==> config.mk <==
export PLATFORM = ihp-sg13g2
export DESIGN_NAME = spi_frame_receiver_flat
export DESIGN_NICKNAME = d
export VERILOG_FILES = /design/src/rtl/spi_frame_receiver_pkg.sv /design/src/rtl/spi_frame_receiver_if.sv /design/src/rtl/spi_frame_receiver_pin_sync.sv /design/src/rtl/spi_frame_receiver.sv /design/src/flat_wrapper.sv
export SDC_FILE = /design/constraint.sdc
export NUM_CORES = 1
export LEC_CHECK = 0
export ABC_CLOCK_PERIOD_IN_PS = 1810
export BUFFER_PORTS_ARGS = -buffer_cell sg13g2_buf_2
export CORE_ASPECT_RATIO = 1.5
export CORE_MARGIN = 20
export CORE_UTILIZATION = 63
export CTS_BUF_LIST = sg13g2_buf_2
export CTS_CLUSTER_SIZE = 4
export DETAILED_ROUTE_END_ITERATION = 10
export GPL_TIMING_DRIVEN = 0
export PLACE_DENSITY = 0.89
export SYNTH_ARGS = -nofsm -noshare
export SYNTH_HDL_FRONTEND = slang
export SYNTH_SLANG_ARGS = --single-unit
==> constraint.sdc <==
create_clock -name clk -period 1.81 [get_ports clk]
set_input_delay 0.0905 -clock clk [delete_from_list [all_inputs] [get_ports clk]]
set_output_delay 0.0905 -clock clk [all_outputs]
set_load 0.02 [all_outputs]
==> src/rtl/spi_frame_receiver_pkg.sv <==
// Shared types and constants for the SPI frame receiver: FSM states, frame layout, counter limits.
package spi_frame_pkg;

    localparam int FRAME_BITS = 16;
    localparam int ADDR_W     = 7;
    localparam int DATA_W     = 8;
    localparam int RW_BIT     = 15;
    localparam int ADDR_MSB   = 14;
    localparam int ADDR_LSB   = 8;
    localparam int CNT_W      = 5;
    localparam int STAT_W     = 8;

    // 17 means "more than FRAME_BITS edges were seen"
    localparam logic [CNT_W-1:0] CNT_SAT = 5'd17;

    typedef enum logic [1:0] {
        IDLE   = 2'd0,
        SHIFT  = 2'd1,
        COMMIT = 2'd2
    } rx_state_t;

    function automatic logic frame_ok(input logic [CNT_W-1:0] bit_cnt,
                                      input logic [ADDR_W-1:0] addr,
                                      input int max_addr);
        return (bit_cnt == CNT_W'(FRAME_BITS)) && (int'(addr) <= max_addr);
    endfunction

endpackage

==> src/rtl/spi_frame_receiver_if.sv <==
// Validated-frame bus between the SPI receiver (master) and the register bank (slave).
interface spi_frame_receiver_if;
    import spi_frame_pkg::*;

    logic              frame_valid;
    logic              frame_rw;
    logic [ADDR_W-1:0] frame_addr;
    logic [DATA_W-1:0] frame_data;
    logic              frame_err;

    modport master (
        output frame_valid,
        output frame_rw,
        output frame_addr,
        output frame_data,
        output frame_err
    );

    modport slave (
        input frame_valid,
        input frame_rw,
        input frame_addr,
        input frame_data,
        input frame_err
    );

endinterface

==> src/rtl/spi_frame_receiver_pin_sync.sv <==
// pin_sync_edge: SYNC_STAGES-deep pin synchroniser plus a history flop for rise/fall detection.
module pin_sync_edge #(
    parameter int   SYNC_STAGES = 2,
    parameter logic RESET_VAL   = 1'b0
) (
    input  logic clk,
    input  logic rst_n,
    input  logic pin,
    output logic level,
    output logic rise,
    output logic fall
);

    logic [SYNC_STAGES-1:0] sync_reg;
    logic [SYNC_STAGES-1:0] sync_next;
    logic                   hist_reg;

    assign sync_next[0] = pin;

    generate
        for (genvar gi = 1; gi < SYNC_STAGES; gi++) begin : g_chain
            assign sync_next[gi] = sync_reg[gi-1];
        end
    endgenerate

    always_ff @(posedge clk or negedge rst_n) begin
        if (!rst_n) begin
            sync_reg <= {SYNC_STAGES{RESET_VAL}};
            hist_reg <= RESET_VAL;
        end else begin
            sync_reg <= sync_next;
            hist_reg <= sync_reg[SYNC_STAGES-1];
        end
    end

    assign level = sync_reg[SYNC_STAGES-1];
    assign rise  = level & ~hist_reg;
    assign fall  = ~level & hist_reg;

endmodule

==> src/rtl/spi_frame_receiver.sv <==
// SPI mode-0 slave front end: synchronises pins, deserialises 16-bit frames, emits validated commits.
// Optional frame/error statistics counters are enabled by defining SPI_FRAME_RX_STATS_EN.
module spi_frame_receiver
    import spi_frame_pkg::*;
#(
    parameter int SYNC_STAGES = 2,
    parameter int MAX_ADDR    = 4
) (
    input  logic clk,
    input  logic rst_n,
    input  logic ncs,
    input  logic sclk,
    input  logic copi,
    spi_frame_receiver_if.master frame_bus
`ifdef SPI_FRAME_RX_STATS_EN
    ,
    output logic [STAT_W-1:0] frame_cnt,
    output logic [STAT_W-1:0] err_cnt
`endif
);

    logic ncs_level, ncs_rise, ncs_fall;
    logic sclk_rise;
    logic copi_level;
    logic sclk_level_unused, sclk_fall_unused, copi_rise_unused, copi_fall_unused;

    pin_sync_edge #(.SYNC_STAGES(SYNC_STAGES), .RESET_VAL(1'b1)) u_ncs_sync (
        .clk   (clk),
        .rst_n (rst_n),
        .pin   (ncs),
        .level (ncs_level),
        .rise  (ncs_rise),
        .fall  (ncs_fall)
    );

    pin_sync_edge #(.SYNC_STAGES(SYNC_STAGES), .RESET_VAL(1'b0)) u_sclk_sync (
        .clk   (clk),
        .rst_n (rst_n),
        .pin   (sclk),
        .level (sclk_level_unused),
        .rise  (sclk_rise),
        .fall  (sclk_fall_unused)
    );

    pin_sync_edge #(.SYNC_STAGES(SYNC_STAGES), .RESET_VAL(1'b0)) u_copi_sync (
        .clk   (clk),
        .rst_n (rst_n),
        .pin   (copi),
        .level (copi_level),
        .rise  (copi_rise_unused),
        .fall  (copi_fall_unused)
    );

    // The ncs chain resets high, so a pin held low across reset release would look like a fall.
    // Frames are only armed once the flushed synchroniser has actually observed ncs high.
    logic [SYNC_STAGES-1:0] settle_reg;
    logic                   armed_reg;

    always_ff @(posedge clk or negedge rst_n) begin
        if (!rst_n) begin
            settle_reg <= '0;
            armed_reg  <= 1'b0;
        end else begin
            settle_reg <= {settle_reg[SYNC_STAGES-2:0], 1'b1};
            if (settle_reg[SYNC_STAGES-1] && ncs_level) begin
                armed_reg <= 1'b1;
            end
        end
    end

    rx_state_t               state_reg;
    logic [FRAME_BITS-1:0]   shift_reg;
    logic [CNT_W-1:0]        bit_cnt_reg;
    logic                    frame_valid_reg;
    logic                    frame_err_reg;
    logic                    frame_rw_reg;
    logic [ADDR_W-1:0]       frame_addr_reg;
    logic [DATA_W-1:0]       frame_data_reg;

    always_ff @(posedge clk or negedge rst_n) begin
        if (!rst_n) begin
            state_reg       <= IDLE;
            shift_reg       <= '0;
            bit_cnt_reg     <= '0;
            frame_valid_reg <= 1'b0;
            frame_err_reg   <= 1'b0;
            frame_rw_reg    <= 1'b0;
            frame_addr_reg  <= '0;
            frame_data_reg  <= '0;
        end else begin
            frame_valid_reg <= 1'b0;
            frame_err_reg   <= 1'b0;
            case (state_reg)
                IDLE: begin
                    if (ncs_fall && armed_reg) begin
                        state_reg   <= SHIFT;
                        shift_reg   <= '0;
                        bit_cnt_reg <= '0;
                    end
                end
                SHIFT: begin
                    // ncs_rise takes priority: a coincident sclk edge is dropped
                    if (ncs_rise) begin
                        state_reg <= COMMIT;
                    end else if (sclk_rise) begin
                        shift_reg <= {shift_reg[FRAME_BITS-2:0], copi_level};
                        if (bit_cnt_reg != CNT_SAT) begin
                            bit_cnt_reg <= bit_cnt_reg + 1'b1;
                        end
                    end
                end
                COMMIT: begin
                    state_reg <= IDLE;
                    if (frame_ok(bit_cnt_reg, shift_reg[ADDR_MSB:ADDR_LSB], MAX_ADDR)) begin
                        frame_valid_reg <= 1'b1;
                        frame_rw_reg    <= shift_reg[RW_BIT];
                        frame_addr_reg  <= shift_reg[ADDR_MSB:ADDR_LSB];
                        frame_data_reg  <= shift_reg[DATA_W-1:0];
                    end else begin
                        frame_err_reg   <= 1'b1;
                    end
                end
                default: state_reg <= IDLE;
            endcase
        end
    end

    assign frame_bus.frame_valid = frame_valid_reg;
    assign frame_bus.frame_err   = frame_err_reg;
    assign frame_bus.frame_rw    = frame_rw_reg;
    assign frame_bus.frame_addr  = frame_addr_reg;
    assign frame_bus.frame_data  = frame_data_reg;

`ifdef SPI_FRAME_RX_STATS_EN
    logic [STAT_W-1:0] frame_cnt_reg;
    logic [STAT_W-1:0] err_cnt_reg;

    always_ff @(posedge clk or negedge rst_n) begin
        if (!rst_n) begin
            frame_cnt_reg <= '0;
            err_cnt_reg   <= '0;
        end else begin
            if (frame_valid_reg && (frame_cnt_reg != {STAT_W{1'b1}})) begin
                frame_cnt_reg <= frame_cnt_reg + 1'b1;
            end
            if (frame_err_reg && (err_cnt_reg != {STAT_W{1'b1}})) begin
                err_cnt_reg <= err_cnt_reg + 1'b1;
            end
        end
    end

    assign frame_cnt = frame_cnt_reg;
    assign err_cnt   = err_cnt_reg;
`endif

endmodule

==> src/flat_wrapper.sv <==
// flat-port wrapper written by rule: the top's interface ports become plain ports
module spi_frame_receiver_flat import spi_frame_pkg::*;
#(
    parameter int SYNC_STAGES = 2,
    parameter int MAX_ADDR    = 4
)
  (clk, rst_n, ncs, sclk, copi, frame_bus_frame_valid, frame_bus_frame_rw, frame_bus_frame_addr, frame_bus_frame_data, frame_bus_frame_err);
  spi_frame_receiver_if frame_bus_i ();
  input  logic clk;
  input  logic rst_n;
  input  logic ncs;
  input  logic sclk;
  input  logic copi;
  output wire logic [$bits(frame_bus_i.frame_valid)-1:0] frame_bus_frame_valid;
  output wire logic [$bits(frame_bus_i.frame_rw)-1:0] frame_bus_frame_rw;
  output wire logic [$bits(frame_bus_i.frame_addr)-1:0] frame_bus_frame_addr;
  output wire logic [$bits(frame_bus_i.frame_data)-1:0] frame_bus_frame_data;
  output wire logic [$bits(frame_bus_i.frame_err)-1:0] frame_bus_frame_err;
  assign frame_bus_frame_valid = frame_bus_i.frame_valid;
  assign frame_bus_frame_rw = frame_bus_i.frame_rw;
  assign frame_bus_frame_addr = frame_bus_i.frame_addr;
  assign frame_bus_frame_data = frame_bus_i.frame_data;
  assign frame_bus_frame_err = frame_bus_i.frame_err;
  spi_frame_receiver #(.SYNC_STAGES(SYNC_STAGES), .MAX_ADDR(MAX_ADDR)) u_core (.clk(clk), .rst_n(rst_n), .ncs(ncs), .sclk(sclk), .copi(copi), .frame_bus(frame_bus_i));
endmodule
==> ihp-sg13g2_excerpts/config.mk <==
# Some lines of ihp-sg13g2/config.mk
# A value set with ?= is a default, which the design's own settings replace.
export DONT_USE_CELLS += \
sg13g2_lgcp_1 \
sg13g2_sighold \
sg13g2_slgcp_1 \
sg13g2_dfrbp_2
export IO_PLACER_V ?= Metal2
export IO_PLACER_H ?= Metal3
export MIN_ROUTING_LAYER    ?= Metal2
export MAX_ROUTING_LAYER    ?= Metal5
==> ihp-sg13g2_excerpts/tech.lef <==
# Some lines of ihp-sg13g2/lef/sg13g2_tech.lef
LAYER Metal1
  TYPE ROUTING ;
  DIRECTION HORIZONTAL ;
  PITCH 0.42 ;
  WIDTH 0.16 ;
END Metal1
LAYER Metal2
  TYPE ROUTING ;
  DIRECTION VERTICAL ;
  PITCH 0.48 ;
  WIDTH 0.20 ;
END Metal2
LAYER Metal3
  TYPE ROUTING ;
  DIRECTION HORIZONTAL ;
  PITCH 0.42 ;
  WIDTH 0.20 ;
END Metal3
LAYER Metal4
  TYPE ROUTING ;
  DIRECTION VERTICAL ;
  PITCH 0.48 ;
  WIDTH 0.20 ;
END Metal4
LAYER Metal5
  TYPE ROUTING ;
  DIRECTION HORIZONTAL ;
  PITCH 0.42 ;
  WIDTH 0.20 ;
END Metal5
# Some lines of ihp-sg13g2/lef/sg13g2_stdcell.lef
SITE CoreSite
  CLASS CORE ;
  SIZE 0.48 BY 3.78 ;
END CoreSite
==> ihp-sg13g2_excerpts/setRC.tcl <==
# Some lines of ihp-sg13g2/setRC.tcl
# kohm/um and pF/um, for estimates until the routed wires are extracted.
set_layer_rc -layer Metal2 -resistance 2.53519E-03 -capacitance 1.69121E-04
set_layer_rc -layer Metal3 -resistance 1.54329E-03 -capacitance 1.82832E-04
set_layer_rc -layer Metal4 -resistance 6.31424E-04 -capacitance 1.66454E-04
set_layer_rc -layer Metal5 -resistance 6.84051E-04 -capacitance 8.57431E-05
set_wire_rc -signal -resistance 2.07259E-03 -capacitance 1.73072E-04
set_wire_rc -clock -resistance 2.48603E-03 -capacitance 1.44812E-04
==> ihp-sg13g2_excerpts/cells.lib <==
/* An excerpt, not the whole library; the values are those that the flow read. Cells: for some kinds
   of gate, the type with the most instances after synthesis (run 1). It also covers part of the
   worst setup path after synthesis (run 1). Delay tables are given for some arcs of that path, cut
   to the rows and columns near its slews and loads. Where several tables fit an arc's edges, the
   slowest sets its delay; tables that set no delay on this path are left out. Further tables are
   examples, with their first few index points only. Other cells, attributes and tables are omitted.
   */
/* ihp-sg13g2/lib/sg13g2_stdcell_typ_1p20V_25C.lib */
library (sg13g2_stdcell_typ_1p20V_25C) {
  delay_model : table_lookup;
  capacitive_load_unit (1,pf);
  leakage_power_unit : "1pW";
  time_unit : "1ns";
  voltage_unit : "1V";
  nom_temperature : 25;
  nom_voltage : 1.2;
  operating_conditions (sg13g2_stdcell_typ_1p20V_25C) {
    process : 1;
    temperature : 25;
    voltage : 1.2;
  }
  power_lut_template (POWER_7x7ds1) {
    variable_1 : input_transition_time;
    variable_2 : total_output_net_capacitance;
  }
  lu_table_template (TIMING_DELAY_7x7ds1) {
    variable_1 : input_net_transition;
    variable_2 : total_output_net_capacitance;
  }
  power_lut_template (passive_POWER_7x1ds1) {
    variable_1 : input_transition_time;
  }
  cell (sg13g2_and2_1) {
    area : 9.072;
    cell_leakage_power : 137.61;
    pin (X) {
      direction : "output";
      function : "(A*B)";
    }
    pin (A) {
      direction : "input";
      capacitance : 0.00254256;
      rise_capacitance : 0.00254437;
      fall_capacitance : 0.00254074;
    }
    pin (B) {
      direction : "input";
      capacitance : 0.00253612;
      rise_capacitance : 0.0025895;
      fall_capacitance : 0.00248274;
    }
  }
  cell (sg13g2_buf_8) {
    area : 23.5872;
    pin (X) {
      direction : "output";
      function : "A";
      timing () {
        related_pin : "A";
        timing_sense : positive_unate;
        timing_type : combinational;
        cell_rise (TIMING_DELAY_7x7ds1) {
          index_1 ("0.3294, 0.6408, 1.263");
          index_2 ("0.001, 0.1872, 0.312");
          values ( \
            "0.153844, 0.234287, 0.277558", \
            "0.202884, 0.292883, 0.335451", \
            "0.269509, 0.377137, 0.419155" \
          );
        }
      }
    }
    pin (A) {
      direction : "input";
      capacitance : 0.00856578;
      rise_capacitance : 0.00870885;
      fall_capacitance : 0.00842272;
    }
  }
  cell (sg13g2_dfrbpq_1) {
    area : 48.9888;
    cell_leakage_power : 510.516;
    pin (Q) {
      direction : "output";
      function : "IQ";
      timing () {
        related_pin : "CLK";
        timing_sense : non_unate;
        timing_type : rising_edge;
        cell_fall (TIMING_DELAY_7x7ds1) {
          index_1 ("0.0186, 0.0966, 0.174");
          index_2 ("0.0234, 0.039");
          values ( \
            "0.209118, 0.243731", \
            "0.246853, 0.281603", \
            "0.272107, 0.306819" \
          );
        }
      }
    }
    pin (CLK) {
      direction : "input";
      capacitance : 0.00276968;
      rise_capacitance : 0.00296935;
      fall_capacitance : 0.00253673;
      internal_power () {
        rise_power (passive_POWER_7x1ds1) {
          index_1 ("0.0186, 0.0966");
          values ( \
            "0.0110468, 0.0106605" \
          );
        }
      }
    }
    pin (D) {
      direction : "input";
      capacitance : 0.00141962;
      rise_capacitance : 0.00140953;
      fall_capacitance : 0.00142972;
    }
    pin (RESET_B) {
      direction : "input";
      capacitance : 0.00508666;
      rise_capacitance : 0.00509659;
      fall_capacitance : 0.00507838;
    }
    ff (IQ,IQN) {
      clear : "RESET_B'";
      clocked_on : "CLK";
      next_state : "D";
    }
  }
  cell (sg13g2_mux2_1) {
    area : 18.144;
    cell_leakage_power : 246.339;
    pin (X) {
      direction : "output";
      function : "(!S*A0)+(S*A1)";
      timing () {
        related_pin : "S";
        timing_sense : negative_unate;
        timing_type : combinational;
        when : "(A0 * !A1)";
        cell_fall (TIMING_DELAY_7x7ds1) {
          index_1 ("0.0186, 0.0966");
          index_2 ("0.001, 0.0234");
          values ( \
            "0.138607, 0.204684", \
            "0.171992, 0.237997" \
          );
        }
      }
      internal_power () {
        related_pin : "S";
        rise_power (POWER_7x7ds1) {
          index_1 ("0.0186, 0.0966");
          index_2 ("0.001, 0.0234");
          values ( \
            "0.00907677, 0.00945737", \
            "0.00898543, 0.00934673" \
          );
        }
      }
    }
    pin (A0) {
      direction : "input";
      capacitance : 0.00278055;
      rise_capacitance : 0.00282301;
      fall_capacitance : 0.00273808;
    }
    pin (A1) {
      direction : "input";
      capacitance : 0.00288461;
      rise_capacitance : 0.0029269;
      fall_capacitance : 0.00284232;
    }
    pin (S) {
      direction : "input";
      capacitance : 0.00505031;
      rise_capacitance : 0.00509659;
      fall_capacitance : 0.00500403;
    }
  }
  cell (sg13g2_nand2_2) {
    area : 10.8864;
    pin (Y) {
      direction : "output";
      function : "!(A*B)";
      timing () {
        related_pin : "B";
        timing_sense : negative_unate;
        timing_type : combinational;
        cell_fall (TIMING_DELAY_7x7ds1) {
          index_1 ("0.0186, 0.0966");
          index_2 ("0.001, 0.0468, 0.078");
          values ( \
            "0.0335398, 0.133185, 0.199677", \
            "0.0573555, 0.170153, 0.237361" \
          );
        }
      }
    }
    pin (A) {
      direction : "input";
      capacitance : 0.00559162;
      rise_capacitance : 0.00568422;
      fall_capacitance : 0.00549903;
    }
    pin (B) {
      direction : "input";
      capacitance : 0.00571313;
      rise_capacitance : 0.00595231;
      fall_capacitance : 0.00547395;
    }
  }
  cell (sg13g2_nand2b_1) {
    area : 9.072;
    cell_leakage_power : 128.618;
    pin (Y) {
      direction : "output";
      function : "!(!A_N*B)";
    }
    pin (A_N) {
      direction : "input";
      capacitance : 0.00224218;
      rise_capacitance : 0.0022721;
      fall_capacitance : 0.00221226;
    }
    pin (B) {
      direction : "input";
      capacitance : 0.00302537;
      rise_capacitance : 0.00314371;
      fall_capacitance : 0.00290704;
    }
  }
  cell (sg13g2_nor2b_1) {
    area : 9.072;
    cell_leakage_power : 130.258;
    pin (Y) {
      direction : "output";
      function : "!(A+!B_N)";
    }
    pin (A) {
      direction : "input";
      capacitance : 0.00292348;
      rise_capacitance : 0.00299738;
      fall_capacitance : 0.00284958;
    }
    pin (B_N) {
      direction : "input";
      capacitance : 0.00226593;
      rise_capacitance : 0.00229613;
      fall_capacitance : 0.00223574;
    }
  }
  cell (sg13g2_nor4_2) {
    area : 21.7728;
    pin (Y) {
      direction : "output";
      function : "!(A+B+C+D)";
      timing () {
        related_pin : "A";
        timing_sense : negative_unate;
        timing_type : combinational;
        cell_rise (TIMING_DELAY_7x7ds1) {
          index_1 ("0.0186, 0.0966, 0.174");
          index_2 ("0.001, 0.0468, 0.078");
          values ( \
            "0.111204, 0.386114, 0.570494", \
            "0.13666, 0.41212, 0.597162", \
            "0.153314, 0.431654, 0.616906" \
          );
        }
      }
    }
    pin (A) {
      direction : "input";
      capacitance : 0.00575888;
      rise_capacitance : 0.00569235;
      fall_capacitance : 0.0058254;
    }
    pin (B) {
      direction : "input";
      capacitance : 0.00571716;
      rise_capacitance : 0.00569981;
      fall_capacitance : 0.0057345;
    }
    pin (C) {
      direction : "input";
      capacitance : 0.00567206;
      rise_capacitance : 0.00570015;
      fall_capacitance : 0.00564397;
    }
    pin (D) {
      direction : "input";
      capacitance : 0.00553397;
      rise_capacitance : 0.00571868;
      fall_capacitance : 0.00534926;
    }
  }
}
# --- The excerpt's cells in the synthesized netlist (run 1) ---
synth_cells_by_type:
  columns: ["lib_cell", "count", "total_area_um2"]
  rows:
  - ["dfrbpq_1", 52, 2547.4]
  - ["mux2_1", 22, 399.2]
  - ["and2_1", 18, 163.3]
  - ["nor2b_1", 6, 54.4]
  - ["nand2b_1", 5, 45.4]
  - ["nand2_2", 2, 21.8]
  - ["buf_8", 1, 23.6]
  - ["nor4_2", 1, 21.8]
  - ["types not in the excerpt (20)", 49, 517.0]
  - ["total", 156, 3793.8]

# --- Worst setup path after synthesis (run 1), arc by arc ---
# OpenSTA, ideal clock, no wires.
synth_path_start:
  kind: "flip-flop to flip-flop"
  launch_clk_at_ns: 0.0000
synth_path_arcs:
  columns: ["lib_cell", "arc", "edges", "in_slew_ns", "fanout", "output_load_pF", "arc_delay_ns", "out_arrival_ns"]
  rows:
  - ["dfrbpq_1", "CLK->Q", "rise->fall", 0.0000, 8, 0.0262, 0.2064, 0.2064]
  - ["nor3_2", "A->Y", "fall->rise", 0.0871, 1, 0.0060, 0.1142, 0.3206]
  - ["nand2_2", "B->Y", "rise->fall", 0.0771, 3, 0.0119, 0.0774, 0.3981]
  - ["nor4_2", "A->Y", "fall->rise", 0.0598, 7, 0.0392, 0.3544, 0.7525]
  - ["buf_8", "A->X", "rise->rise", 0.3839, 10, 0.0426, 0.1808, 0.9332]
  - ["mux2_1", "S->X", "rise->fall", 0.0496, 1, 0.0014, 0.1531, 1.0864]
synth_capture:
  arrival_time_ns: 1.0864
  t_required_ns: 1.6879
  slack_ns: 0.6016

==> results summary, run 1 <==
The flow ran to the end, and the final reports show no timing, DRC or antenna violations. Setup violations remaining at the end of the flow were counted as 0. The largest net degree at the start of global routing came out at 9. The number of max-slew violations in the final report came out at 0.

The die boundary height is between 100 and 150 µm. The finished layout cell area came out at approximately 4200 µm². The final-layout setup total negative slack came out at 0 ns.

For the worst setup path, the data arrival time is ~1.8 ns. The clock tree synthesis step divided the H-tree into 3 levels. The cell count after synthesis came out at 156. The detailed-route wire length per cell came out at between 20 and 30 µm. The maximum VDD drop is 3310 µV. The root buffer cell chosen for the clock tree is buf_2. The max-fanout violation count came out at 0.

Traced cell by cell, the critical path runs through nor3_2 > nand2_2 > nor4_2 > buf_8 > buf_1 > mux2_1. In this run the worst hold path is classified as in -> async. The number of cells on the worst reg-to-reg path came out at 6. The I/O pin count came out at 23. The post-synth design cell area came out at ~3800 µm².

The reg-to-reg setup timing slack came out at approximately 0.17 ns. The category of cells accounting for the largest share of critical-path delay is simple AND/OR/NAND/NOR gates. The initial core utilization is approximately 67%. The iteration count of the initial detailed-routing pass came out at 4. STA classifies the critical path endpoint as a flip-flop.

In this run the static leakage power is about 120 nW. The number of buffers and inverters on the critical path is 2. The worst slack at placement is approximately 0.20 ns.

For this design, the slowest cell found on the critical path is nor4_2. The biggest fanout along the worst timing path is 8. The count of state elements after synthesis came out at 52. The number of nets still failing antenna checks after routing came out at 0.

Each instance of the synthesized netlist takes up on average roughly 24 µm². The number of vias in the routed layout is 1,299. The number of nets handed over by synthesis was ~160.

The via count of the first global-routing pass came out at 1,378. The largest stage delay on the critical path is ~0.46 ns. The count of input and output buffers is 22.

The clock tree from TritonCTS is done. The per-cell via count in the routed design is approximately 6.2. The actual slew at the worst max-slew pin is 0.507 ns. The total of cells resized after clock tree synthesis came out at 0.

The total wire length after detailed routing came out at roughly 5600 µm. The detailed-route DRC error count came out at 0. The layout overhead on the synthesized area came out at 12.0%. The tightest slew margin relative to the limit came out at 79.8%. The number of well-tap cells placed is 0. The maximum clock insertion buffer count came out at 2.

The clock skew after layout is ~0.0093 ns. For this run, the register share of the synthesized area comes to 67.1%. In this run, placement finished with an instance count of around 190.

The number of antenna violations at the first check in global routing came out at 0. The final non-filler cell total is 208. In the final design database the tool counted 211 nets. The clock-pin slew on the worst setup and hold paths came out at around 0.07 ns. Global routing used between 6 and 7% of the available tracks across all layers.

The count of standard-cell rows came out at 24. The number of warnings printed during yosys synthesis came out at 1. The flip-flop count of the largest register, all copies and words added is 16. Setup repair after global routing left no endpoint under its margin.

The maximum operating frequency is around 0.61 GHz. The critical path data required time is ~2.0 ns. The die width is between 100 and 150 µm. The tree built by TritonCTS fans out to 52 sinks. The worst setup path is of the reg -> reg kind.

The placed standard-cell area is a little over 4000 µm². The number of antenna cells inserted came out at 0. The proportion of layout cells with a drive suffix above 1 came out at 22.1%.

The area of the placeable core is between 5000 and 6000 µm². The full die area is around 14,000 µm². Hold timing on the final database bottoms out at a slack of roughly 0.15 ns.

The number of unique standard cell types used by synthesis came out at 28. The number of buffers created by CTS came out at 9. The clock latency at the later pin of the worst-skew pair is around 0.26 ns. The max-cap violation count came out at 0. The number of DRC markers after the initial detailed-route iteration is ~100. The global-route wire length before repair is 9010 µm. Power spread over the standard cell area amounts to slightly above 500 nW/µm². The residual overflow from global routing came out at 0. The least setup slack across all paths after layout came out at ~0.17 ns.

The congestion estimate from routability-driven global placement came to slightly below 0.5. The final count of hold timing violations is 0. The share of the cycle needed by the critical path after routing came out at 90.7%. The placed wire-length estimate is around 4200 µm. STA classifies the critical path startpoint as a flip-flop.

The clock period minus final worst setup slack came out at between 1.5 and 2 ns. The critical path runs through a total of 6 cells.
## routing by layer
layer	part of all wire [%]	wire (µm)	vias to the layer above	track usage, %
Metal3	40	2230	17	8.21
Metal1	-	-	672	-
Metal2	58	3240	610	17.6
Metal4	2.0	110	0	0
Metal5	0	0	-	0
## stage by stage
stage	util [%]	power [mW]
3_3_place_gp	70.0	1.84
6_report	74.5	2.17
2_1_floorplan	-	1.79
3_5_place_dp	71.8	1.86
5_1_grt	74.5	2.23
4_1_cts	74.5	2.17
## path summary, 6_finish.rpt
path / to / start
worst max-delay path: u_core.frame_bus.frame_addr[0]$_DFFE_PN0P_ / u_core.bit_cnt_reg[0]$_DFFE_PN0P_
worst min-delay path: u_core.frame_bus.frame_data[5]$_DFFE_PN0P_ / rst_n
worst max register to register: u_core.frame_bus.frame_addr[0]$_DFFE_PN0P_ / u_core.bit_cnt_reg[0]$_DFFE_PN0P_
worst min register to register: u_core.u_ncs_sync.sync_reg[1]$_DFF_PN1_ / u_core.u_ncs_sync.sync_reg[0]$_DFF_PN1_
max in group asynchronous: u_core.frame_bus.frame_addr[6]$_DFFE_PN0P_ / rst_n
min in group clk: u_core.u_ncs_sync.sync_reg[1]$_DFF_PN1_ / u_core.u_ncs_sync.sync_reg[0]$_DFF_PN1_
## kinds of logic after synthesis
family	share of synthesized area (%)
AO/OA/AOI/OAI	2.58
XOR/XNOR	0.383
buffers and inverters	2.15
flip-flops	67.1
multiplexers	14.2
other	0.191
AND/OR/NAND/NOR	13.3
## placed cells by master, fill, tap and decap left out, types with 2 or more instances in the layout
master,count
buf_1,17
inv_1,9
dlygate4sd3_1,3
a22oi_1,2
nor2_1,6
dfrbpq_1,52
nor2b_1,6
nand2b_1,5
nor4_1,4
mux2_2,7
nor3_1,2
nand2_2,2
and2_1,18
mux2_1,22
buf_2,32
or2_1,3
o21ai_1,3
a21oi_1,4
## synthesized netlist by cell type
master,count,area share [%]
a21o_1,1,0.33
a21oi_1,4,0.96
a22oi_1,2,0.57
and2_1,18,4.3
buf_1,3,0.57
buf_2,1,0.24
buf_8,1,0.62
dfrbpq_1,52,67
inv_1,5,0.72
mux2_1,22,11
mux2_2,7,3.7
nand2_1,1,0.19
nand2_2,2,0.57
nand2b_1,5,1.2
nand3_1,1,0.24
nand4_1,1,0.29
nor2_1,6,1.1
nor2_2,1,0.29
nor2b_1,6,1.4
nor2b_2,1,0.33
nor3_1,2,0.48
nor3_2,1,0.43
nor4_1,4,1.1
nor4_2,1,0.57
o21ai_1,3,0.72
or2_1,3,0.72
tiehi,1,0.19
xnor2_1,1,0.38
## cell type report
class | instances | area [µm²]
inverters | 5 | 27.2
tie cells | 1 | 7.26
repair buffers | 39 | 350
flip-flops and latches | 52 | 2550
fillers | 220 | 1460
multi-input cells | 93 | 1160
clock inverters | 4 | 21.8
clock buffers | 9 | 81.6
plain buffers | 5 | 54.4
## report_power, final
part | switching [mW] | internal (mW)
clock | 0.223 | 0.105
sequential | 0.0371 | 1.60
combinational | 0.107 | 0.0951
total | 0.368 | 1.80
## timing repair
| action | CTS | global route |
|---|---|---|
| hold buffers | 3 | 0 |
| setup buffers | 0 | 0 |
| setup endpoints to repair | 0 | 0 |
| endpoints found under the hold margin | 3 | 0 |
(Power assumes the default switching activity.)
==> inputs of run 2 (changes only) <==
--- a/config.mk
+++ b/config.mk
@@ -5,6 +5,7 @@
 export SDC_FILE = /design/constraint.sdc
 export NUM_CORES = 1
 export LEC_CHECK = 0
+export ABC_AREA = 1
 export ABC_CLOCK_PERIOD_IN_PS = 1810
 export BUFFER_PORTS_ARGS = -buffer_cell sg13g2_buf_2
 export CORE_ASPECT_RATIO = 1.5
@@ -14,7 +15,7 @@
 export CTS_CLUSTER_SIZE = 4
 export DETAILED_ROUTE_END_ITERATION = 10
 export GPL_TIMING_DRIVEN = 0
-export PLACE_DENSITY = 0.89
+export PLACE_DENSITY = 0.88
 export SYNTH_ARGS = -nofsm -noshare
 export SYNTH_HDL_FRONTEND = slang
 export SYNTH_SLANG_ARGS = --single-unit
==> results summary, run 2 <==
The run finished with clean final reports. The number of antenna violations at the first check in global routing came out at 0 (unchanged). The data arrival time at the worst-slack endpoint is 1.53 ns (-0.26 ns). The number of nets still failing antenna checks after routing came to 0 (unchanged). The total of cells resized after clock tree synthesis came out at 0 (unchanged).

The total length of routed Metal3 wires is 2080 µm (-6.8%). The largest stage delay on the critical path came out at 0.33 ns (-0.13 ns). The number of nets in the finished design is 267 (+27%).

The number of unique standard cell types used by synthesis is 22 (-21%). The finished layout cell area came out at 4340 µm² (+2.2%). The top cell types in the final layout, fill and taps aside, are dfrbpq_1, nand2_1, buf_2, inv_1, nand3_1. The worst hold slack is 0.118 ns (-0.0323 ns).

The final setup violation count is 0 (unchanged). The actual slew at the worst max-slew pin came out at 0.317 ns (-0.190 ns). The power share of the clock group is 15.4% (+0.2 points). The die boundary height is 136 µm (+0.67%). The total number of H-tree levels is 3 (unchanged). The detailed-route wire length per cell is 20.8 µm (-23%). The sequential share of the synthesized area is 65.9% (-1.3 points). The number of vias in the routed layout is 1,480 (+14%). The kind of path behind the tightest hold check is in -> async. The biggest fanout along the worst timing path is 8 (unchanged). The I/O pin count is 23 (unchanged). The placed standard-cell area came out at 4190 µm² (+2.3%). The routability-driven placement congestion ratio came out at 0.477 (-1.2%). The worst setup path is launched from a flip-flop. The maximum operating frequency was 0.718 GHz (+18%).

The placed wire-length estimate came out at 4220 µm (+1.4%). The die width is 104 µm (+0.59%). The iteration count of the initial detailed-routing pass is 4 (unchanged). The routed length on Metal2 is 3220 µm (-0.68%). By count the netlist is led by dfrbpq_1, nand2_1, nand3_1. The most common library cell in the layout ignoring fill and taps is dfrbpq_1. The total nets after synthesis is 214 (+33%). The switching power came out at 363 µW (-1.3%).

The count of state elements after synthesis came out at 52 (unchanged). The total wire length after detailed routing came to 5480 µm (-1.8%). The leakage power total is 110 nW (-8.1%). The maximum VDD drop came out at 4260 µV (+28%). The residual overflow from global routing is 0 (unchanged). The net switching fraction of the power was 17.0% (+0.045 points).

The internal portion of total power came to 1.77 mW (-1.6%). The max-fanout violation count is 0 (unchanged). The area share of the leading cell type in the synthesized netlist is 65.9% (-1.3 points). The final non-filler cell total is 264 (+27%).

The proportion of layout cells with a drive suffix above 1 came out at 21.2% (-0.90 points). The clock-pin slew on the worst setup and hold paths was 0.08 ns (about the same). The tightest slew margin relative to the limit came out at 87.4% (+7.6 points). The flip-flop count of the largest register, all copies and words added is 16 (unchanged). The count of input and output buffers came to 22 (unchanged). In this run the top signal layer used is Metal4. The most used flip-flop cell after synthesis is dfrbpq_1. The maximum clock insertion buffer count was 2 (unchanged). TritonCTS built the clock tree. The signal on the critical path passes through nor2_2 > nand3_1 > nand3b_1 > inv_4 > buf_8 > buf_1 > nand2_2 > nand2_2.

The cell count after synthesis is 209 (+34%). The number of DRC markers after the initial detailed-route iteration is 104 (+3.0%). The final total power came to 2.14 mW (-1.5%). The share of the cycle needed by the critical path after routing is 77.0% (-14 points). The post-synth design cell area is 3870 µm² (+1.9%).

The final count of hold timing violations is 0 (unchanged). The critical path is of the reg -> reg type. The largest net degree at the start of global routing came to 9 (unchanged). The power per standard cell area is 492 nW/µm² (-3.7%).

The clock latency at the later pin of the worst-skew pair is 0.26 ns (about the same). The initial core utilization is 67.3% (+0.76 points). Summed over all instances, the cell type with the most area after synthesis is dfrbpq_1. The number of antenna cells inserted is 0 (unchanged).

The final-layout setup total negative slack came to 0 ns (unchanged). The via count of the first global-routing pass came out at 1,431 (+3.8%). The number of warnings printed during yosys synthesis was 1 (unchanged). The post-synthesis average cell area came to 18.5 µm² (-24%).

The post-CTS repair timing setup buffer count came out at 0 (unchanged). The cell count after placement came out at 248 (+29%). The detailed-route DRC error count came out at 0 (unchanged). The cell with the most instances after synthesis is dfrbpq_1.

The layout overhead on the synthesized area is 12.3%. The slowest stage of the critical path is the nand3b_1 cell. The per-cell via count in the routed design came out at 5.61 (-10%). The number of well-tap cells placed is 0 (unchanged). The number of clock sinks was 52 (unchanged).

STA classifies the critical path endpoint as a flip-flop. The portion of total power attributed to sequential cells came out at 76.1% (+0.6 points). The global-route wire length before repair is 8770 µm (-2.6%). The clock skew after layout was 0.0125 ns (+0.00314 ns).

The number of max-slew violations in the final report is 0 (unchanged). Ranked by total cell area, the synthesized netlist is headed by dfrbpq_1, nand2_1, nand3_1. The clock period minus final worst setup slack is 1.39 ns (-0.249 ns). The full die area is 14,100 µm² (+1.3%). The max-cap violation count is 0 (unchanged). The Metal4 wire length is 182 µm (+65%). The number of buffers created by CTS is 9 (unchanged).

The root buffer cell chosen for the clock tree is buf_2. The overall track demand over capacity in global routing came out at 5.95% (-0.14 points). Setup repair after global routing left no endpoint under its margin.

The buffering stage count on the worst path with inverters included is 3 (+1). The critical path data required time is 1.95 ns (about the same). The final-layout fill cell count was 256 (+16%). The count of standard-cell rows came out at 24 (unchanged). The category of cells accounting for the largest share of critical-path delay is simple AND/OR/NAND/NOR gates. The most numerous cell type found on the critical path is nand2_2. The number of hold-repair buffers added at the cts stage is 3 (unchanged). The combinational power share is 8.5% (-0.8 points). The area of the placeable core came out at 5750 µm² (+0.76%).
-- run 2: final timing paths --
kind	depth (start not counted)	startpoint	end	slack [ns]
min in group clk	0	u_core.settle_reg[0]$_DFF_PN0_	u_core.settle_reg[1]$_DFF_PN0_	0.20
min	2	rst_n	u_core.u_copi_sync.sync_reg[1]$_DFF_PN0_	0.12
max	8	u_core.bit_cnt_reg[3]$_DFFE_PN0P_	u_core.frame_bus.frame_addr[0]$_DFFE_PN0P_	0.42
max in group asynchronous	4	rst_n	u_core.frame_bus.frame_err$_DFF_PN0_	1.13
min reg2reg	0	u_core.settle_reg[0]$_DFF_PN0_	u_core.settle_reg[1]$_DFF_PN0_	0.20
max reg2reg	8	u_core.bit_cnt_reg[3]$_DFFE_PN0P_	u_core.frame_bus.frame_addr[0]$_DFFE_PN0P_	0.42
-- run 2: cells by family after synthesis --
| kind of cell | Yosys count | synth area share, % |
|---|---|---|
| and+or+nand+nor | 99 | 21.9 |
| DFF | 52 | 65.9 |
| buffers and inverters | 34 | 6.38 |
| AOI/OAI and AO/OA | 23 | 5.63 |
| other | 1 | 0.188 |
-- run 2: final cells by class --
class | count | area [µm²] | share of cell area [%]
plain buffers | 7 | 78.0 | 1.80
clock buffers | 9 | 81.6 | 1.88
clock inverters | 4 | 21.8 | 0.501
inverters | 27 | 169 | 3.89
multi-input cells | 122 | 1070 | 24.5
flip-flops and latches | 52 | 2550 | 58.7
tie cells | 1 | 7.26 | 0.167
repair buffers | 42 | 372 | 8.57
-- run 2: per-layer routing --
metal	global-route usage (%)	vias to the layer above
Metal4	0	0
Metal1	-	803
Metal3	7.77	32
Metal5	0	-
Metal2	17.5	645
-- run 2: power groups by stage --
stage / clock network [mW] / logic, mW / registers (mW)
2_1_floorplan: 0 / 0.112 / 1.65
3_3_place_gp: 0 / 0.156 / 1.66
3_5_place_dp: 0 / 0.176 / 1.66
4_1_cts: 0.340 / 0.181 / 1.63
5_1_grt: 0.380 / 0.202 / 1.63
6_report: 0.329 / 0.181 / 1.63
-- run 2: stage by stage --
| step | setup WS [ns] | utilization, % |
|---|---|---|
| after global routing | 0.318 | 75.5 |
| after floorplan | 0.900 | - |
| after CTS | 0.432 | 75.5 |
| after detailed placement | 0.475 | 72.9 |
| final | 0.416 | 75.5 |
| after global placement | 0.684 | 70.7 |
==> inputs of run 3 (changes only) <==
--- a/config.mk
+++ b/config.mk
@@ -5,17 +5,17 @@
 export SDC_FILE = /design/constraint.sdc
 export NUM_CORES = 1
 export LEC_CHECK = 0
-export ABC_AREA = 1
-export ABC_CLOCK_PERIOD_IN_PS = 1810
+export ABC_AREA = 0
+export ABC_CLOCK_PERIOD_IN_PS = 1300
 export BUFFER_PORTS_ARGS = -buffer_cell sg13g2_buf_2
 export CORE_ASPECT_RATIO = 1.5
 export CORE_MARGIN = 20
-export CORE_UTILIZATION = 63
+export CORE_UTILIZATION = 58
 export CTS_BUF_LIST = sg13g2_buf_2
 export CTS_CLUSTER_SIZE = 4
 export DETAILED_ROUTE_END_ITERATION = 10
 export GPL_TIMING_DRIVEN = 0
-export PLACE_DENSITY = 0.88
+export PLACE_DENSITY = 0.82
 export SYNTH_ARGS = -nofsm -noshare
 export SYNTH_HDL_FRONTEND = slang
 export SYNTH_SLANG_ARGS = --single-unit
==> constraint.sdc (replaced) <==
create_clock -name clk -period 1.3 [get_ports clk]
set_input_delay 0.065 -clock clk [delete_from_list [all_inputs] [get_ports clk]]
set_output_delay 0.065 -clock clk [all_outputs]
set_load 0.02 [all_outputs]
==> results summary, run 3 (synthesis results as in run 1) <==
The flow ran to the end, and the final reports show no timing, DRC or antenna violations. The global-route wire length before repair is 8620 µm (-1.7%). The clock period minus final worst setup slack was 1.23 ns (-0.163 ns). The detailed-route DRC error count came out at 0 (unchanged). The area of the placeable core came out at 6210 µm² (+8.1%). The number of nets still failing antenna checks after routing came out at 0 (unchanged). The least setup slack across all paths after layout came to 0.0696 ns (-0.347 ns). The die width came to 106 µm (+2.0%). The biggest fanout along the worst timing path was 8 (unchanged). The final-layout setup total negative slack came out at 0 ns (unchanged).

The number of buffers created by CTS is 9 (unchanged). The tightest slew margin relative to the limit is 89.7% (+2.3 points). The reg-to-reg setup timing slack came out at 0.07 ns (-0.35 ns). The buffering stage count on the worst path with inverters included is 2 (-1).

The per-cell via count in the routed design is 6.24 (+11%). The maximum operating frequency is 0.813 GHz (+13%). In the layout the commonest cells are dfrbpq_1, buf_2, mux2_1, and2_1, buf_1. The number of antenna violations at the first check in global routing is 0 (unchanged). The placed wire-length estimate is 3910 µm (-7.4%). STA classifies the critical path startpoint as a flip-flop.

The I/O pin count came out at 23 (unchanged). The number of vias in the routed layout came out at 1,305 (-12%). The largest stage delay on the critical path came to 0.23 ns (-0.10 ns).

The max-cap violation count is 0 (unchanged). The initial core utilization is 61.1% (-6.2 points). The critical path data required time was 1.45 ns (-0.50 ns). The final-layout fill cell count came to 267 (+4.3%). The worst hold path depth is 0. The leakage power total is 149 nW (+35%).

Traced cell by cell, the critical path runs through nor2b_2 > nand2_2 > nor4_2 > buf_8 > buf_2 > mux2_1. The proportion of layout cells with a drive suffix above 1 is 24.9% (+3.7 points). The worst slack at placement is -0.364 ns (-0.839 ns). The iteration count of the initial detailed-routing pass is 4 (unchanged). The clock-pin slew on the worst setup and hold paths came out at 0.08 ns (about the same). The placed standard-cell area was 4090 µm² (-2.4%). The clock latency at the later pin of the worst-skew pair came out at 0.27 ns (about the same). The maximum VDD drop is 4480 µV (+5.3%).

Among all stages on the critical path, the largest delay is contributed by nor4_2. The routability-driven placement congestion ratio came to 0.474 (-0.61%). The destination of the worst hold path is u_core.u_ncs_sync.sync_reg[1]$_DFF_PN1_. The share of the cycle needed by the critical path after routing came out at 94.6% (+18 points). The number of clock sinks came out at 52 (unchanged). The data arrival time at the worst-slack endpoint is 1.38 ns (-0.15 ns). The number of nets in the finished design came out at 212 (-21%).

The startpoint identified for the worst hold timing path is u_core.u_ncs_sync.sync_reg[0]$_DFF_PN1_. The actual slew at the worst max-slew pin is 0.258 ns (-0.0587 ns). The full die area is 14,700 µm² (+4.3%). The number of DRC markers after the initial detailed-route iteration came out at 50 (-52%). TritonCTS built the clock tree.

The final total power came out at 3.03 mW (+42%). The power per standard cell area came to 709 nW/µm² (+44%). The maximum clock insertion buffer count came to 2 (unchanged).

The clock skew after layout came out at 0.0123 ns (-0.000215 ns). The worst hold slack is 0.198 ns (+0.0805 ns). The count of standard-cell rows is 25 (+4.2%). The number of max-slew violations in the final report came out at 0 (unchanged). The startpoint identified for the worst register-to-register timing path is u_core.bit_cnt_reg[4]$_DFFE_PN0P_. The library cell used most frequently in the layout, excluding fill and tap cells, is dfrbpq_1. The total wire length after detailed routing came to 5350 µm (-2.3%). The number of well-tap cells placed came out at 0 (unchanged). Setup repair after global routing left no endpoint under its margin.

The number of cells on the worst reg-to-reg path is 6 (-2). The via count of the first global-routing pass is 1,391 (-2.8%). The residual overflow from global routing is 0 (unchanged). The largest net degree at the start of global routing came out at 9 (unchanged). The final count of hold timing violations is 0 (unchanged). The endpoint of the worst register-to-register path is u_core.frame_bus.frame_addr[2]$_DFFE_PN0P_. The overall track demand over capacity in global routing came out at 5.46% (-0.50 points).

Grouping stages by cell kind, the critical path spends the most delay in simple AND/OR/NAND/NOR gates. The final non-filler cell total is 209 (-21%). The number of antenna cells inserted is 0 (unchanged). The layout overhead on the synthesized area is 12.7%. The finished layout cell area is 4270 µm² (-1.5%). The worst setup path is captured at a flip-flop. The worst hold path belongs to the class reg -> reg. The count of input and output buffers is 22 (unchanged). The critical path is of the reg -> reg type.

The max-fanout violation count is 0 (unchanged). The root buffer cell chosen for the clock tree is buf_2. The detailed-route wire length per cell came out at 25.6 µm (+23%). The total number of H-tree levels is 3 (unchanged). The cell count after placement came to 191 (-23%).

The flip-flop count of the largest register, all copies and words added came out at 16 (unchanged). The fraction of the core area covered by cells at the end of the flow is 68.8% (-6.7 points). The final setup violation count was 0 (unchanged).

The die boundary height came out at 139 µm (+2.3%).
## run 3: changes by cell type in the layout (fill, tap and decap cells not counted), sizes merged, moves of 3 or more
cell / previous run / this run
and2: 0 / 18
or2: 0 / 3
buf: 55 / 50
mux2: 0 / 29
nand2: 52 / 3
nand3: 23 / 1
o21ai: 20 / 3
nand3b: 3 / 0
nor4: 0 / 5
inv: 31 / 9
nor2: 10 / 7
## run 3: how the worst max path moves through the flow
stage,start,to,cells after the start
floorplan,u_core.bit_cnt_reg[0]$_DFFE_PN0P_,u_core.frame_bus.frame_addr[0]$_DFFE_PN0P_,5
global placement,u_core.bit_cnt_reg[0]$_DFFE_PN0P_,u_core.frame_bus.frame_addr[1]$_DFFE_PN0P_,5
detailed placement,u_core.bit_cnt_reg[0]$_DFFE_PN0P_,u_core.frame_bus.frame_addr[2]$_DFFE_PN0P_,6
CTS,u_core.state_reg[1]$_DFFE_PN0P_,u_core.shift_reg[12]$_DFFE_PN0P_,6
global route,u_core.u_ncs_sync.sync_reg[1]$_DFF_PN1_,u_core.shift_reg[12]$_DFFE_PN0P_,6
finish,u_core.bit_cnt_reg[4]$_DFFE_PN0P_,u_core.frame_bus.frame_addr[2]$_DFFE_PN0P_,6
## run 3: final cells by class
cell class	count	area, µm²	area share [%]
clock buffer	9	81.6	1.91
inverter	5	27.2	0.637
tie	1	7.26	0.170
clock inverter	4	21.8	0.509
multi-input combinational	93	1160	27.1
buffer	5	54.4	1.27
timing repair buffer	40	374	8.74
sequential	52	2550	59.7
## run 3: where the power goes
part | internal (mW) | switching [mW] | total [mW]
combinational | 0.135 | 0.147 | 0.282
sequential | 2.23 | 0.0515 | 2.28
clock | 0.147 | 0.317 | 0.464
## run 3: routing by layer
layer | global-route usage (%) | share of wire, % | up-vias | routed length [µm]
Metal4 | 0 | 2.2 | 0 | 117
Metal3 | 7.89 | 43 | 24 | 2290
Metal5 | 0 | 0 | - | 0
Metal1 | - | - | 672 | -
Metal2 | 14.7 | 55 | 609 | 2950
## run 3: what timing repair did
item,CTS,global route
setup buffers,1,0
cloned,0,0
hold endpoints to repair,4,0
hold buffers,4,0
endpoints found under the setup margin,16,24
gates resized for setup,1,5
pin swaps,1,1
